### config.mk
export PLATFORM = asap7
export DESIGN_NAME = ixu_wb_arb
export DESIGN_NICKNAME = d
export VERILOG_FILES = /design/src/rtl/ixu_pkg.sv /design/src/rtl/ixu_pick2.sv /design/src/rtl/ixu_wb_arb.sv
export SDC_FILE = /design/constraint.sdc
export NUM_CORES = 1
export LEC_CHECK = 0
export BUFFER_PORTS_ARGS = -buffer_cell BUFx2_ASAP7_75t_R
export CAP_MARGIN = 10
export CORE_MARGIN = 3
export CORE_UTILIZATION = 54
export CORNER = BC
export CTS_BUF_LIST = BUFx4_ASAP7_75t_R BUFx8_ASAP7_75t_R BUFx16f_ASAP7_75t_R
export DETAILED_ROUTE_END_ITERATION = 6
export MAX_ROUTING_LAYER = M5
export PLACE_DENSITY = 0.83
export SYNTH_ARGS = -nofsm -noshare
export SYNTH_HDL_FRONTEND = slang
export SYNTH_HIERARCHICAL = 1
export SYNTH_MINIMUM_KEEP_SIZE = 0
export SYNTH_SLANG_ARGS = --single-unit
### constraint.sdc
# times in ps, capacitances in fF
create_clock -name clk -period 490 [get_ports clk]
set_input_delay 49 -clock clk [delete_from_list [all_inputs] [get_ports clk]]
set_output_delay 49 -clock clk [all_outputs]
set_load 0.5 [all_outputs]
### src/rtl/ixu_pkg.sv
// Shared types and constants for the IXU writeback arbiter.
// Latency: n/a (declarations only).
// Backpressure: n/a.
package ixu_pkg;

  localparam int LANES_DEF = 4;  // bundle slots feeding writeback
  localparam int WB_PORTS  = 2;  // integer register-file write ports

  // One lane's EX/WB result.
  typedef struct packed {
    logic        nop;
    logic [4:0]  rd;
    logic [31:0] data;
  } lane_res_t;

  // One register-file write port.
  typedef struct packed {
    logic        en;
    logic [4:0]  rd;
    logic [31:0] data;
  } wb_port_t;

  typedef enum logic {
    ACCEPT = 1'b0,
    DRAIN  = 1'b1
  } arb_state_t;

endpackage

### src/rtl/ixu_pick2.sv
// Finds the lowest and second-lowest set bits of a mask.
// Latency: combinational.
// Backpressure: none.
// Ports: mask (N bits) in; first_vld/first_idx and second_vld/second_idx out.
module ixu_pick2 #(
  parameter int N  = 4,
  parameter int IW = (N > 1) ? $clog2(N) : 1
) (
  input  logic [N-1:0]  mask,
  output logic          first_vld,
  output logic [IW-1:0] first_idx,
  output logic          second_vld,
  output logic [IW-1:0] second_idx
);

  always_comb begin
    first_vld  = 1'b0;
    first_idx  = '0;
    second_vld = 1'b0;
    second_idx = '0;
    for (int i = 0; i < N; i++) begin
      if (mask[i]) begin
        if (!first_vld) begin
          first_vld = 1'b1;
          first_idx = IW'(i);
        end else if (!second_vld) begin
          second_vld = 1'b1;
          second_idx = IW'(i);
        end
      end
    end
  end

endmodule

### src/rtl/ixu_wb_arb.sv
// Grants per-lane EX/WB results onto two integer write ports, stalling EX/WB to drain overflow.
// Latency: one cycle from a grant to the registered write-port outputs.
// Backpressure: stall_o (combinational) holds EX/WB while more than two results remain.
// Ports: lane_nop_i/lane_rd_i/lane_data_i per lane, flush_i; wp_en_o/wp_rd_o/wp_data_o,
//        waw_err_o, stall_o, stall_cnt_o (saturating count of stalled cycles).
module ixu_wb_arb
  import ixu_pkg::*;
#(
  parameter int LANES = LANES_DEF
) (
  input  logic                  clk,
  input  logic                  rst,
  input  logic [LANES-1:0]      lane_nop_i,
  input  logic [LANES-1:0][4:0] lane_rd_i,
  input  logic [LANES-1:0][31:0] lane_data_i,
  input  logic                  flush_i,
  output logic                  stall_o,
  output logic [1:0]            wp_en_o,
  output logic [1:0][4:0]       wp_rd_o,
  output logic [1:0][31:0]      wp_data_o,
  output logic                  waw_err_o,
  output logic [31:0]           stall_cnt_o
);

  localparam int IW = (LANES > 1) ? $clog2(LANES) : 1;

  lane_res_t [LANES-1:0] lane;
  logic [LANES-1:0] elig, filt, p_mask, g_mask, r_mask;
  logic [LANES-1:0] pend_q, pend_d;
  arb_state_t state_q, state_d;
  logic waw_hit;
  logic v0, v1;
  logic [IW-1:0] i0, i1;
  wb_port_t [WB_PORTS-1:0] port_d, port_q;
  logic waw_q;
  logic [31:0] stall_cnt_q;

  always_comb begin
    for (int i = 0; i < LANES; i++) begin
      lane[i] = '{nop: lane_nop_i[i], rd: lane_rd_i[i], data: lane_data_i[i]};
    end
  end

  // Eligible lanes, then drop any lane shadowed by a higher-index lane with the same rd.
  always_comb begin
    elig = '0;
    filt = '0;
    for (int i = 0; i < LANES; i++) begin
      elig[i] = !lane[i].nop && (lane[i].rd != 5'd0);
    end
    for (int i = 0; i < LANES; i++) begin
      filt[i] = elig[i];
      for (int j = i + 1; j < LANES; j++) begin
        if (elig[j] && (lane[j].rd == lane[i].rd)) filt[i] = 1'b0;
      end
    end
  end

  assign waw_hit = |(elig & ~filt);
  assign p_mask  = (state_q == ACCEPT) ? filt : pend_q;

  ixu_pick2 #(.N(LANES), .IW(IW)) u_pick2 (
    .mask       (p_mask),
    .first_vld  (v0),
    .first_idx  (i0),
    .second_vld (v1),
    .second_idx (i1)
  );

  // Next-state, pending mask, stall and port grants.
  always_comb begin
    g_mask  = '0;
    state_d = ACCEPT;
    pend_d  = '0;
    port_d  = '0;
    if (v0) g_mask[i0] = 1'b1;
    if (v1) g_mask[i1] = 1'b1;
    r_mask  = p_mask & ~g_mask;
    // rst gating keeps stall low while reset holds state but live inputs are present.
    stall_o = (r_mask != '0) && !flush_i && !rst;
    if (!flush_i) begin
      if (r_mask != '0) begin
        state_d = DRAIN;
        pend_d  = r_mask;
      end
      if (v0) port_d[0] = '{en: 1'b1, rd: lane[i0].rd, data: lane[i0].data};
      if (v1) port_d[1] = '{en: 1'b1, rd: lane[i1].rd, data: lane[i1].data};
    end
  end

  always_ff @(posedge clk or posedge rst) begin
    if (rst) begin
      state_q <= ACCEPT;
      pend_q  <= '0;
    end else begin
      state_q <= state_d;
      pend_q  <= pend_d;
    end
  end

  always_ff @(posedge clk or posedge rst) begin
    if (rst) begin
      port_q      <= '0;
      waw_q       <= 1'b0;
      stall_cnt_q <= '0;
    end else begin
      port_q <= port_d;
      waw_q  <= (state_q == ACCEPT) && waw_hit && !flush_i;
      if (stall_o && (stall_cnt_q != 32'hFFFF_FFFF)) stall_cnt_q <= stall_cnt_q + 32'd1;
    end
  end

  always_comb begin
    for (int k = 0; k < WB_PORTS; k++) begin
      wp_en_o[k]   = port_q[k].en;
      wp_rd_o[k]   = port_q[k].rd;
      wp_data_o[k] = port_q[k].data;
    end
  end

  assign waw_err_o   = waw_q;
  assign stall_cnt_o = stall_cnt_q;

endmodule

### asap7_excerpts/config.mk
# Some lines of asap7/config.mk
# A value set with ?= is a default, which the design's own settings replace.
export DONT_USE_CELLS          = *x1p*_ASAP7* *xp*_ASAP7*
export DONT_USE_CELLS          += SDF* ICG*
export MIN_ROUTING_LAYER       ?= M2
export MIN_CLK_ROUTING_LAYER   ?= M4
export MAX_ROUTING_LAYER       ?= M7
### asap7_excerpts/tech.lef
# Some lines of asap7/lef/asap7_tech_1x_201209.lef
LAYER M2
  TYPE ROUTING ;
  DIRECTION HORIZONTAL ;
  WIDTH 0.018 ;
  PITCH 0.045 0.036 ;
END M2
LAYER M3
  TYPE ROUTING ;
  DIRECTION VERTICAL ;
  PITCH 0.036 ;
  WIDTH 0.018 ;
END M3
LAYER M4
  TYPE ROUTING ;
  DIRECTION HORIZONTAL ;
  PITCH 0.048 ;
  WIDTH 0.024 ;
END M4
LAYER M5
  TYPE ROUTING ;
  DIRECTION VERTICAL ;
  PITCH 0.048 ;
  WIDTH 0.024 ;
END M5
LAYER M6
  TYPE ROUTING ;
  DIRECTION HORIZONTAL ;
  PITCH 0.064 ;
  WIDTH 0.032 ;
END M6
LAYER M7
  TYPE ROUTING ;
  DIRECTION VERTICAL ;
  PITCH 0.064 ;
  WIDTH 0.032 ;
  TYPE ROUTING ;
  DIRECTION VERTICAL ;
END M7
# Some lines of asap7/lef/asap7sc7p5t_28_R_1x_220121a.lef
SITE asap7sc7p5t
  CLASS CORE ;
  SIZE 0.054 BY 0.270 ;
END asap7sc7p5t
### asap7_excerpts/setRC.tcl
# Some lines of asap7/setRC.tcl
# kohm/um and fF/um, for estimates until the routed wires are extracted.
set_layer_rc -layer M2 -resistance 4.62311E-02 -capacitance 1.84542E-01
set_layer_rc -layer M3 -resistance 3.63251E-02 -capacitance 1.53955E-01
set_layer_rc -layer M4 -resistance 2.03083E-02 -capacitance 1.89434E-01
set_layer_rc -layer M5 -resistance 1.93005E-02 -capacitance 1.71593E-01
set_layer_rc -layer M6 -resistance 1.18619E-02 -capacitance 1.76146E-01
set_layer_rc -layer M7 -resistance 1.25311E-02 -capacitance 1.47030E-01
set_wire_rc -signal -resistance 3.23151E-02 -capacitance 1.73323E-01
set_wire_rc -clock -resistance 5.13971E-02 -capacitance 1.44549E-01
### asap7_excerpts/cells.lib
/* Excerpt of the cell library that the flow read, with its values unchanged. It holds, for a
   selection of cell families, the type with the most instances after synthesis of run 1. It also
   covers part of the worst setup path after synthesis of run 1. Some of that path's arcs have their
   delay table, with only the index points near the path's slews and loads. Units and nominal
   conditions, the same in each file, are given once. Other cells, attributes and tables are
   omitted. */
/* asap7/lib/NLDM/asap7sc7p5t_INVBUF_RVT_FF_nldm_220122.lib.gz */
library (asap7sc7p5t_INVBUF_RVT_FF_nldm_211120) {
  delay_model : table_lookup;
  capacitive_load_unit (1,ff);
  leakage_power_unit : "1pW";
  time_unit : "1ps";
  voltage_unit : "1V";
  nom_temperature : 0;
  nom_voltage : 0.77;
  operating_conditions (PVT_0P77V_0C) {
    process : 1;
    temperature : 0;
    voltage : 0.77;
  }
  lu_table_template (delay_template_7x7_x1) {
    variable_1 : input_net_transition;
    variable_2 : total_output_net_capacitance;
  }
  cell (BUFx2_ASAP7_75t_R) {
    area : 0.0729;
    pin (Y) {
      direction : output;
      function : "A";
      timing () {
        related_pin : "A";
        timing_sense : positive_unate;
        timing_type : combinational;
        cell_rise (delay_template_7x7_x1) {
          index_1 ("5, 10");
          index_2 ("2.88, 5.76, 11.52, 23.04");
          values ( \
            "15.1458, 19.2469, 27.0069, 42.2618", \
            "16.6819, 20.7855, 28.5441, 43.7948" \
          );
        }
      }
    }
    pin (A) {
      direction : input;
      capacitance : 0.577042;
    }
  }
  cell (INVx1_ASAP7_75t_R) {
    area : 0.04374;
    leakage_power () {
      value : 32.6162;
    }
    pin (Y) {
      direction : output;
      function : "!A";
      timing () {
        related_pin : "A";
        timing_sense : negative_unate;
        timing_type : combinational;
        cell_fall (delay_template_7x7_x1) {
          index_1 ("20, 40");
          index_2 ("11.52, 23.04, 46.08");
          values ( \
            "34.4354, 61.0358, 114.182", \
            "40.9069, 67.4718, 120.526" \
          );
        }
      }
    }
    pin (A) {
      direction : input;
      capacitance : 0.683716;
    }
  }
}
/* asap7/lib/NLDM/asap7sc7p5t_OA_RVT_FF_nldm_211120.lib.gz */
library (asap7sc7p5t_OA_RVT_FF_nldm_211120) {
  cell (OA211x2_ASAP7_75t_R) {
    area : 0.11664;
    leakage_power () {
      value : 109.87;
    }
    pin (Y) {
      direction : output;
      function : "(A1 * B * C) + (A2 * B * C)";
    }
    pin (A1) {
      direction : input;
      capacitance : 0.541166;
    }
    pin (A2) {
      direction : input;
      capacitance : 0.570419;
    }
    pin (B) {
      direction : input;
      capacitance : 0.437017;
    }
    pin (C) {
      direction : input;
      capacitance : 0.447261;
    }
  }
}
/* asap7/lib/NLDM/asap7sc7p5t_SIMPLE_RVT_FF_nldm_211120.lib.gz */
library (asap7sc7p5t_SIMPLE_RVT_FF_nldm_250407) {
  lu_table_template (delay_template_7x7) {
    variable_1 : input_net_transition;
    variable_2 : total_output_net_capacitance;
  }
  cell (AND2x2_ASAP7_75t_R) {
    area : 0.08748;
    cell_leakage_power : 91.3895;
    leakage_power () {
      value : 91.3895;
    }
    pin (Y) {
      direction : output;
      function : "(A * B)";
      timing () {
        related_pin : "A";
        timing_sense : positive_unate;
        timing_type : combinational;
        cell_fall (delay_template_7x7) {
          index_1 ("160, 320");
          index_2 ("1.44, 2.88, 5.76");
          values ( \
            "43.3031, 46.1448, 50.5439", \
            "59.4116, 62.6412, 67.507" \
          );
        }
      }
    }
    pin (A) {
      direction : input;
      capacitance : 0.565527;
    }
    pin (B) {
      direction : input;
      capacitance : 0.577011;
    }
  }
}
/* asap7/lib/NLDM/asap7sc7p5t_SEQ_RVT_FF_nldm_220123.lib */
library (asap7sc7p5t_SEQ_RVT_FF_nldm_220123) {
  cell (DFFASRHQNx1_ASAP7_75t_R) {
    area : 0.37908;
    leakage_power () {
      value : 190.671;
    }
    pin (QN) {
      direction : output;
      function : "IQN";
    }
    pin (CLK) {
      direction : input;
      capacitance : 0.503152;
    }
    pin (D) {
      direction : input;
      capacitance : 0.623429;
    }
    pin (RESETN) {
      direction : input;
      capacitance : 0.802909;
    }
    pin (SETN) {
      direction : input;
      capacitance : 1.16446;
    }
    ff (IQN,IQNN) {
      clear : "!SETN";
      clocked_on : "CLK";
      next_state : "!D";
      preset : "!RESETN";
    }
  }
}
======== The excerpt's cells in the synthesized netlist of run 1 ========
instances and area
  library cell                   count  area (sq um)
  INVx1                          236    10.323
  OA211x2                        151    17.613
  DFFASRHQNx1                    114    43.215
  AND2x2                         83     7.261
  BUFx2                          61     4.447
  types not in the excerpt (34)  326    35.779
  all cells                      971    118.637

======== Slew, load and delay along the worst setup path after synthesis of run 1 ========
No wires, ideal clock.
launch
  kind .................................... input to output
  input arrival ........................... 49.0 ps
arc by arc
  library cell  pins    edges         slew at the input (ps)  fanout  load capacitance (fF)  arc delay (ps)
  BUFx2         A to Y  rise to rise  0.0                     10      6.04                   18.1
  INVx1         A to Y  rise to fall  20.8                    115     91.79                  219.9
  AND2x2        A to Y  fall to fall  447.8                   2       1.13                   71.5
end of the path
  arrival time ............................ 358.5 ps
  required time ........................... 441.0 ps
  slack ................................... 82.5 ps

==> impl_metrics.env, run 1 <==
export IMPL_outcome="finished, final reports clean"
export IMPL_grt_pass1_vias=8667
export IMPL_hold_viol=0
export IMPL_syn_area_sq_um=119
export IMPL_cp_max_fo=39
export IMPL_syn_inst=971
export IMPL_die_w_um=20.8
export IMPL_vias=9872
export IMPL_grtUsageTotal_pct=12.0
export IMPL_synthTopCellsByArea="DFFASRHQNx1 (36%), OA211x2 (15%), INVx1 (8.7%)"
export IMPL_skew_ps=7.02
export IMPL_synth_comb_area_leader="compound AO/OA/AOI/OAI gates"
export IMPL_numCtsBuffers=17
export IMPL_p_leak_nw=82.7
export IMPL_vdd_drop_max_v=0.00798
export IMPL_cts_sink_count=114
export IMPL_end_kind="output pin"
export IMPL_layout_nets=1472
export IMPL_ant_nets=0
export IMPL_finalNonFillerCells=1438
export IMPL_core_area_sq_um=216
export IMPL_cts_root_buf="BUFx4"
export IMPL_drc_errors=0
export IMPL_rsz0062_at_grt="false"
export IMPL_routed_wl_um=3440
export IMPL_finalCritPeriodShare_pct=95.8
export IMPL_hpwl_um=2620
export IMPL_place_inst=1396
export IMPL_syn_avg_cell_area_sq_um=0.122
export IMPL_yosysTopAreaCell="DFFASRHQNx1"
export IMPL_grt_max_degree=115
export IMPL_setup_tns_ps=0
export IMPL_fillers=1169
export IMPL_via_per_inst=6.87
export IMPL_cts_resized_gates=0
export IMPL_worstSetupStartpointType="flip-flop"
export IMPL_fin_crit_ps=469
export IMPL_clkTransAtPathRegs_ps=12
export IMPL_rr_worst_depth=15
export IMPL_slew_viol_final=0
export IMPL_grt_overflow=0
export IMPL_num_antenna_cells=0
export IMPL_cts_tree="built"
export IMPL_layout_common_cells="BUFx2 (270), INVx1 (235), OA211x2 (151)"
export IMPL_grt_pass1_wl_um=5000
export IMPL_power_density_nw_per_um2=18200
export IMPL_firstDrtPassIters=4
export IMPL_synthToLayoutAreaGrowth_pct=26.0
export IMPL_drt_iter0_markers=290
export IMPL_hold_depth=3
export IMPL_slew_limit_headroom_pct=51.5
export IMPL_synthArstFlopShare_pct=100
export IMPL_fin_util_pct=69.3
export IMPL_tightest_slew_ps=155
export IMPL_drive_gt1_share_pct=45.9
export IMPL_fmax_ghz=2.13
export IMPL_synth_compound_area_share_pct=23.5
export IMPL_final_common_cell="BUFx2"
export IMPL_synthSimpleGateAreaFrac_pct=19.2
export IMPL_clock_latency_ps=80
export IMPL_wire_per_inst_um=2.39
export IMPL_worstPathRequired_ps=441
export IMPL_gp_congestion=0.604
export IMPL_die_area_sq_um=434
export IMPL_setup_viol=0
export IMPL_worstPathArrival_ps=420
export IMPL_io_buffers=264
export IMPL_ys_warn_count=33
export IMPL_synth_cell_type_count=39
export IMPL_synth_top_flop_cell="DFFASRHQNx1"
export IMPL_cap_violations=0
export IMPL_synthXorXnorAreaFrac_pct=7.41
export IMPL_ioPinCount=265
export IMPL_num_rows=54
export IMPL_htreeDepth=4
export IMPL_crit_type="flip-flop to output pin"
export IMPL_start_util_pct=55.0
export IMPL_synth_seq_cells=114
export IMPL_clock_tree_buffer_depth=2
export IMPL_ys_seq_area_share_pct=36.4
export IMPL_yosys_area_share_adder_pct=0
export IMPL_holdCritPathClass="primary input to flip-flop"
export IMPL_synth_top_cell_area_share_pct=36.4
export IMPL_die_h_um=20.8
[synthesized netlist by cell type (5+ instances only)]
library cell and n:
AO21x1 78, AND2x2 83, XNOR2x1 20, OR3x1 20, BUFx2 61, OA211x2 151
INVx1 236, XOR2x2 6, AOI21x1 5, OA21x2 5, OR4x1 19, NOR2x1 9
BUFx3 6, DFFASRHQNx1 114, OR5x1 13, NAND2x1 77, XNOR2x2 27
[layout make-up]
type / instances / area [sq um] / area share, %
tie: 114 / 4.99 / 3.34
multi-input combinational: 548 / 59.4 / 39.7
clock inverter: 13 / 1.65 / 1.10
clock buffer: 19 / 5.58 / 3.74
sequential: 114 / 43.2 / 28.9
timing repair buffer: 286 / 21.1 / 14.1
tap: 108 / 3.15 / 2.11
inverter: 236 / 10.3 / 6.92
[worst paths after layout]
path                                 startpoint              end  slack [ps]
max in group asynchronous                   rst    wp_data_o[13]         414
worst max register to register          state_q   stall_cnt_o[3]          79
worst min-delay path             lane_data_i[1]    wp_data_o[33]           1
min in group asynchronous                   rst          state_q          19
worst max-delay path                    state_q          stall_o          21
worst min register to register  stall_cnt_o[19]  stall_cnt_o[19]          43
[logic make-up (layout without fill, tap and decap cells)]
group / after synthesis / in the layout
xor gates and xnor gates: 53 / 53
DFF: 114 / 114
AOI/OAI and AO/OA: 255 / 255
and+or+nand+nor: 240 / 240
buffers and inverters: 308 / 554
other: 1 / 114
[routing by layer]
metal | vias up | global-route usage [%] | wire, um
M7 | - | - | 0
M6 | 0 | - | 0
M5 | 0 | 5.54 | 361
M4 | 224 | 4.72 | 511
M3 | 844 | 17.6 | 1560
M2 | 5093 | 17.5 | 1010
M1 | 3711 | - | -
[power breakdown]
group / leakage [nW] / switching, W / internal, W / total [W]
combinational: 63.9 / 0.000829 / 0.000824 / 0.00165
clock: 6.55 / 0.000200 / 0.000355 / 0.000555
sequential: 12.3 / 0.0000464 / 0.000468 / 0.000514
[metrics by stage]
step / area (sq um) / total power [W] / hold slack, ps / setup WS (ps)
2_1_floorplan: 124 / 0.00191 / 40.1 / 82.5
3_3_place_gp: 141 / 0.00215 / 42.1 / 35.1
3_5_place_dp: 141 / 0.00216 / 42.1 / 30.2
4_1_cts: 149 / 0.00272 / 1.43 / 8.14
5_1_grt: 149 / 0.00282 / -0.271 / 3.00
6_report: 149 / 0.00272 / 1.24 / 20.7
[what timing repair did]
| action | in CTS | in global routing |
|---|---|---|
| endpoints found under the hold margin | 1 | 5 |
| setup buffers | 0 | 4 |
| endpoints found under the setup margin | 0 | 1 |
| hold buffers | 1 | 5 |
[registers in the layout (all words and copies together) (netlist names)]
signal       cells
wp_en_o          2
waw_err_o        1
pend_q           4
state_q          1
wp_rd_o         10
stall_cnt_o     32
wp_data_o       64
[critical path, cell delays in order, from the launching register on]
cell	delay, ps
DFFASRHQNx1	50
BUFx3	21
NAND3x1	7
AO21x1	18
OAI22x1	28
NOR2x2	20
OR2x2	20
AO32x1	31
BUFx3	31
OR3x1	28
AND2x2	16
AO31x2	18
NOR3x2	9
INVx1	9
AND2x2	16
BUFx2	14
No activity file was read; power rests on OpenSTA's default activity.
==> run 2, diff against run 1 <==
- BUFFER_PORTS_ARGS: -buffer_cell BUFx2_ASAP7_75t_R -> -buffer_cell BUFx4_ASAP7_75t_R
==> run 2 against run 1 <==
Net effect: clock skew is 1.7 ps lower; fmax up 0.84%; global-route usage rose by 0.060 points; register-to-register slack better by 17 ps; routed wire length shrank 0.17%; critical endpoint unchanged; flip-flop and latch count unchanged; worst hold slack better by 2.3 ps; largest cell class unchanged; sequential power about the same.
==> impl_metrics.env, run 2 (synthesis gave the netlist of run 1 again) <==
export IMPL_outcome="finished, final reports clean"
export IMPL_r2r_slack_ps=96
export IMPL_route_m4_wl_um=487
export IMPL_p_leak_nw=91.4
export IMPL_vdd_drop_max_v=0.0113
export IMPL_worstSetupStartpointType="flip-flop"
export IMPL_numCtsBuffers=17
export IMPL_power_frac_seq_pct=18.3
export IMPL_ant_nets=0
export IMPL_cts_tree="built"
export IMPL_drc_errors=0
export IMPL_via_per_inst=6.81
export IMPL_fmax_ghz=2.15
export IMPL_finalCritPeriodShare_pct=95.0
export IMPL_reg2reg_to="stall_cnt_o[5]"
export IMPL_end_kind="output pin"
export IMPL_clock_latency_ps=78
export IMPL_worstPathRequired_ps=441
export IMPL_final_common_cell="BUFx4"
export IMPL_hold_depth=3
export IMPL_fin_crit_ps=465
export IMPL_num_antenna_cells=0
export IMPL_cts_root_buf="BUFx4"
export IMPL_drt_iter0_markers=307
export IMPL_crit_type="flip-flop to output pin"
export IMPL_rsz0062_at_grt="false"
export IMPL_num_rows=54
export IMPL_swShare_pct=38.3
export IMPL_cts_resized_gates=0
export IMPL_firstDrtPassIters=4
export IMPL_largest_reg_flops=64
export IMPL_wire_per_inst_um=2.39
export IMPL_core_area_sq_um=216
export IMPL_clock_tree_buffer_depth=2
export IMPL_grt_overflow=0
export IMPL_skew_ps=5.27
export IMPL_hold_path_startpoint="flush_i"
export IMPL_hold_ws_ps=3.55
export IMPL_grt_pass1_vias=8654
export IMPL_cap_violations=0
export IMPL_ioPinCount=265
export IMPL_gp_congestion=0.595
export IMPL_grtUsageTotal_pct=12.0
export IMPL_hpwl_um=2690
export IMPL_total_power_w=0.00281
export IMPL_io_buffers=264
export IMPL_hold_path_endpoint="pend_q[3]"
export IMPL_slew_limit_headroom_pct=45.1
export IMPL_p_switching_w=0.00108
export IMPL_grt_max_degree=68
export IMPL_htreeDepth=4
export IMPL_cp_startpoint="state_q"
export IMPL_die_w_um=20.8
export IMPL_setup_viol=0
export IMPL_clkPwrFrac_pct=19.4
export IMPL_clkTransAtPathRegs_ps=11
export IMPL_fillers=1094
export IMPL_setup_tns_ps=0
export IMPL_cts_hold_buffers_added=0
export IMPL_pre_cts_ws_ps=47.1
export IMPL_cp_max_fo=7
export IMPL_wl_m3_um=1550
export IMPL_cts_sink_count=114
export IMPL_grt_pass1_wl_um=5000
export IMPL_die_h_um=20.8
export IMPL_p_comb_share_pct=62.3
export IMPL_layout_nets=1468
export IMPL_layout_common_cells="BUFx4 (265), INVx1 (235), OA211x2 (151)"
export IMPL_drt_m2_wl_um=1040
export IMPL_worstPathArrival_ps=416
export IMPL_synthToLayoutAreaGrowth_pct=32.0
export IMPL_slew_viol_final=0
export IMPL_vias=9772
export IMPL_worstReg2RegStart="state_q"
export IMPL_die_area_sq_um=434
export IMPL_power_density_nw_per_um2=18000
export IMPL_p_int_w=0.00174
export IMPL_setup_ws_ps=24.6
export IMPL_drive_gt1_share_pct=45.8
export IMPL_hold_viol=0
export IMPL_routed_wl_um=3430
export IMPL_start_util_pct=55.0
export IMPL_rr_worst_depth=15
export IMPL_tightest_slew_ps=176
export IMPL_holdCritPathClass="primary input to flip-flop"
[run 2: cell count changes in the layout (fill, tap and decap cells not counted)]
| cell | previous run | this run |
|---|---|---|
| BUFx2 | 270 | 0 |
| BUFx4 | 1 | 265 |
| BUFx3 | 15 | 17 |
| BUFx8 | 2 | 1 |
| CKINVDCx5p33 | 2 | 1 |
| INVx3 | 1 | 2 |
| INVx4 | 3 | 4 |
[run 2: worst max path at each step]
stage / endpoint / cells after the start
5_1_grt: stall_o / 15
3_5_place_dp: stall_o / 16
2_1_floorplan: stall_o / 3
4_1_cts: stall_o / 14
3_3_place_gp: stall_o / 16
6_report: stall_o / 15
[run 2: critical path: stages, from the launching register on]
cell	delay, ps
DFFASRHQNx1	50
BUFx3	20
NAND3x1	7
AO21x1	18
OAI22x1	28
NOR2x2	20
OR2x2	20
AO32x1	33
AO33x2	32
INVx1	6
AND3x1	21
AO31x2	23
NOR3x2	11
INVx1	10
AND2x2	16
BUFx4	18
[run 2: timing repair]
| item | 4_1_cts | 5_1_grt |
|---|---|---|
| setup endpoints to repair | 0 | 1 |
| hold endpoints to repair | 0 | 0 |
| setup buffers | 0 | 4 |
[run 2: cell type report]
type | instances | area (sq um) | area share [%]
multi-input cells | 548 | 59.4 | 37.9
inverters | 236 | 10.3 | 6.60
well taps | 108 | 3.15 | 2.01
flip-flops and latches | 114 | 43.2 | 27.6
clock buffers | 18 | 5.41 | 3.46
repair buffers | 282 | 28.6 | 18.3
tie cells | 114 | 4.99 | 3.19
clock inverters | 14 | 1.49 | 0.950
[run 2: metrics by stage]
step	instance area [sq um]	utilization (%)	instances
final	157	72.6	1434
after global routing	157	72.6	1434
after CTS	156	72.4	1430
after detailed placement	149	69.2	1398
after global placement	149	69.2	1398
after floorplan	124	-	1084
[run 2: layer usage]
metal  vias to the layer above  GRT usage (%)  share of wire [%]
M1                        3699              -                  -
M7                           -              -                  0
M2                        5108           17.9                 30
M6                           0              -                  0
M3                         745           17.3                 45
M4                         220           4.71                 14
M5                           0           5.71                 10
[run 2: power groups by stage]
| stage | Clock, W | Sequential (W) | Combinational [W] |
|---|---|---|---|
| 5_1_grt | 0.000562 | 0.000519 | 0.00184 |
| 2_1_floorplan | 0 | 0.000514 | 0.00140 |
| 4_1_cts | 0.000547 | 0.000517 | 0.00175 |
| 6_report | 0.000546 | 0.000514 | 0.00175 |
| 3_5_place_dp | 0 | 0.000523 | 0.00175 |
| 3_3_place_gp | 0 | 0.000521 | 0.00174 |
==> run 3, diff against run 2 <==
- CTS_BUF_LIST: BUFx4_ASAP7_75t_R BUFx8_ASAP7_75t_R BUFx16f_ASAP7_75t_R -> unset
==> run 3 against run 2 <==
Net effect: non-clock buffer count shrank 4; final cell count shrank 0.28%; flip-flop and latch count is the same; clock skew is essentially flat; combinational power is essentially flat.
==> impl_metrics.env, run 3 (synthesis gave the netlist of run 1 again) <==
export IMPL_outcome="finished, final reports clean"
export IMPL_fmax_ghz=2.17
export IMPL_end_kind="output pin"
export IMPL_top_layer_used="M5"
export IMPL_hold_viol=0
export IMPL_skew_ps=5.25
export IMPL_crit_type="flip-flop to output pin"
export IMPL_core_area_sq_um=216
export IMPL_gp_congestion=0.595
export IMPL_slew_viol_final=0
export IMPL_clock_tree_buffer_depth=2
export IMPL_layout_nets=1464
export IMPL_grt_overflow=0
export IMPL_cts_root_buf="BUFx4"
export IMPL_slew_limit_headroom_pct=43.0
export IMPL_num_rows=54
export IMPL_worstPathRequired_ps=441
export IMPL_worstSetupStartpointType="flip-flop"
export IMPL_drt_iter0_markers=281
export IMPL_grtUsageTotal_pct=12.0
export IMPL_die_w_um=20.8
export IMPL_hpwl_um=2690
export IMPL_grt_pass1_vias=8669
export IMPL_grt_pass1_wl_um=5000
export IMPL_firstDrtPassIters=4
export IMPL_ant_nets=0
export IMPL_fin_crit_ps=461
export IMPL_ioPinCount=265
export IMPL_layout_common_cells="BUFx4 (265), INVx1 (235), OA211x2 (151)"
export IMPL_drive_gt1_share_pct=45.6
export IMPL_wire_per_inst_um=2.39
export IMPL_cp_startpoint="state_q"
export IMPL_finalInstanceArea_sq_um=155
export IMPL_clock_latency_ps=63
export IMPL_postCtsSetupRepairBufs=0
export IMPL_clkTransAtPathRegs_ps=12
export IMPL_via_per_inst=6.80
export IMPL_rsz0062_at_grt="false"
export IMPL_cts_tree="built"
export IMPL_placed_area_sq_um=149
export IMPL_cts_hold_buffers_added=0
export IMPL_hold_path_startpoint="flush_i"
export IMPL_drt_m2_wl_um=1030
export IMPL_numCtsBuffers=17
export IMPL_cp_max_fo=7
export IMPL_htreeDepth=4
export IMPL_routed_wl_um=3410
export IMPL_place_inst=1398
export IMPL_worstReg2RegStart="state_q"
export IMPL_power_density_nw_per_um2=17300
export IMPL_start_util_pct=55.0
export IMPL_holdCritPathClass="primary input to flip-flop"
export IMPL_die_area_sq_um=434
export IMPL_tightest_slew_ps=182
export IMPL_drc_errors=0
export IMPL_num_antenna_cells=0
export IMPL_cap_violations=0
export IMPL_final_common_cell="BUFx4"
export IMPL_p_leak_nw=89.2
export IMPL_wl_m3_um=1520
export IMPL_synthToLayoutAreaGrowth_pct=30.2
export IMPL_setup_viol=0
export IMPL_vias=9719
export IMPL_total_power_w=0.00267
export IMPL_largest_reg_flops=64
export IMPL_cts_sink_count=114
export IMPL_die_h_um=20.8
export IMPL_route_m4_wl_um=496
export IMPL_finalCritPeriodShare_pct=94.2
export IMPL_grt_max_degree=68
export IMPL_setup_tns_ps=0
export IMPL_vdd_drop_max_v=0.0112
export IMPL_io_buffers=264
export IMPL_worstPathArrival_ps=412
export IMPL_cts_resized_gates=0
export IMPL_finalNonFillerCells=1430
-- run 3: cell types whose count changed in the layout (fill, tap and decap cells not counted) --
cell | before | now
BUFx10 | 0 | 16
BUFx12 | 0 | 1
BUFx16f | 16 | 0
BUFx3 | 17 | 13
INVx2 | 2 | 1
-- run 3: critical path: stages (launching register included) --
cell and delay, ps:
DFFASRHQNx1 64, INVx1 23, AND2x2 22, AOI21x1 20
INVx1 23, OR2x2 21, AO32x1 33, AO33x2 32
INVx1 6, AND3x1 21, AO31x2 23, NOR3x2 11
INVx1 10, AND2x2 16, BUFx4 18
-- run 3: power breakdown --
| group | switching [W] | internal, W | total [W] |
|---|---|---|---|
| Sequential | 0.0000490 | 0.000467 | 0.000516 |
| Clock | 0.000175 | 0.000234 | 0.000408 |
| Combinational | 0.000825 | 0.000919 | 0.00174 |
| Total | 0.00105 | 0.00162 | 0.00267 |
-- run 3: per-layer routing --
metal | vias up | track usage (%)
M1 | 3689 | -
M2 | 5032 | 17.9
M3 | 770 | 17.3
M4 | 228 | 4.71
M5 | 0 | 5.64
M6 | 0 | -
M7 | - | -
-- run 3: area by class of cell --
cell class / instances / area (sq um)
clock inverters: 13 / 1.43
tie cells: 114 / 4.99
flip-flops and latches: 114 / 43.2
fillers: 1119 / 61.2
well taps: 108 / 3.15
clock buffers: 19 / 3.78
inverters: 236 / 10.3
repair buffers: 278 / 28.2
multi-input cells: 548 / 59.4
-- run 3: final timing paths --
path,slack (ps),endpoint,cells after the start
worst max register to register,89,stall_cnt_o[5],14
worst min-delay path,20,pend_q[3],3
worst max-delay path,29,stall_o,14
max in group asynchronous,320,wp_data_o[51],3
min in group asynchronous,40,stall_cnt_o[20],2
worst min register to register,43,stall_cnt_o[23],1
-- run 3: per-stage QoR --
| step | utilization [%] | hold WS, ps | setup WS (ps) |
|---|---|---|---|
| 5_1_grt | 71.6 | 16.9 | 10.7 |
| 3_5_place_dp | 69.2 | 42.7 | 47.1 |
| 4_1_cts | 71.6 | 18.1 | 30.3 |
| 6_report | 71.6 | 19.8 | 28.6 |
| 3_3_place_gp | 69.2 | 42.1 | 51.4 |
| 2_1_floorplan | - | 40.1 | 82.5 |
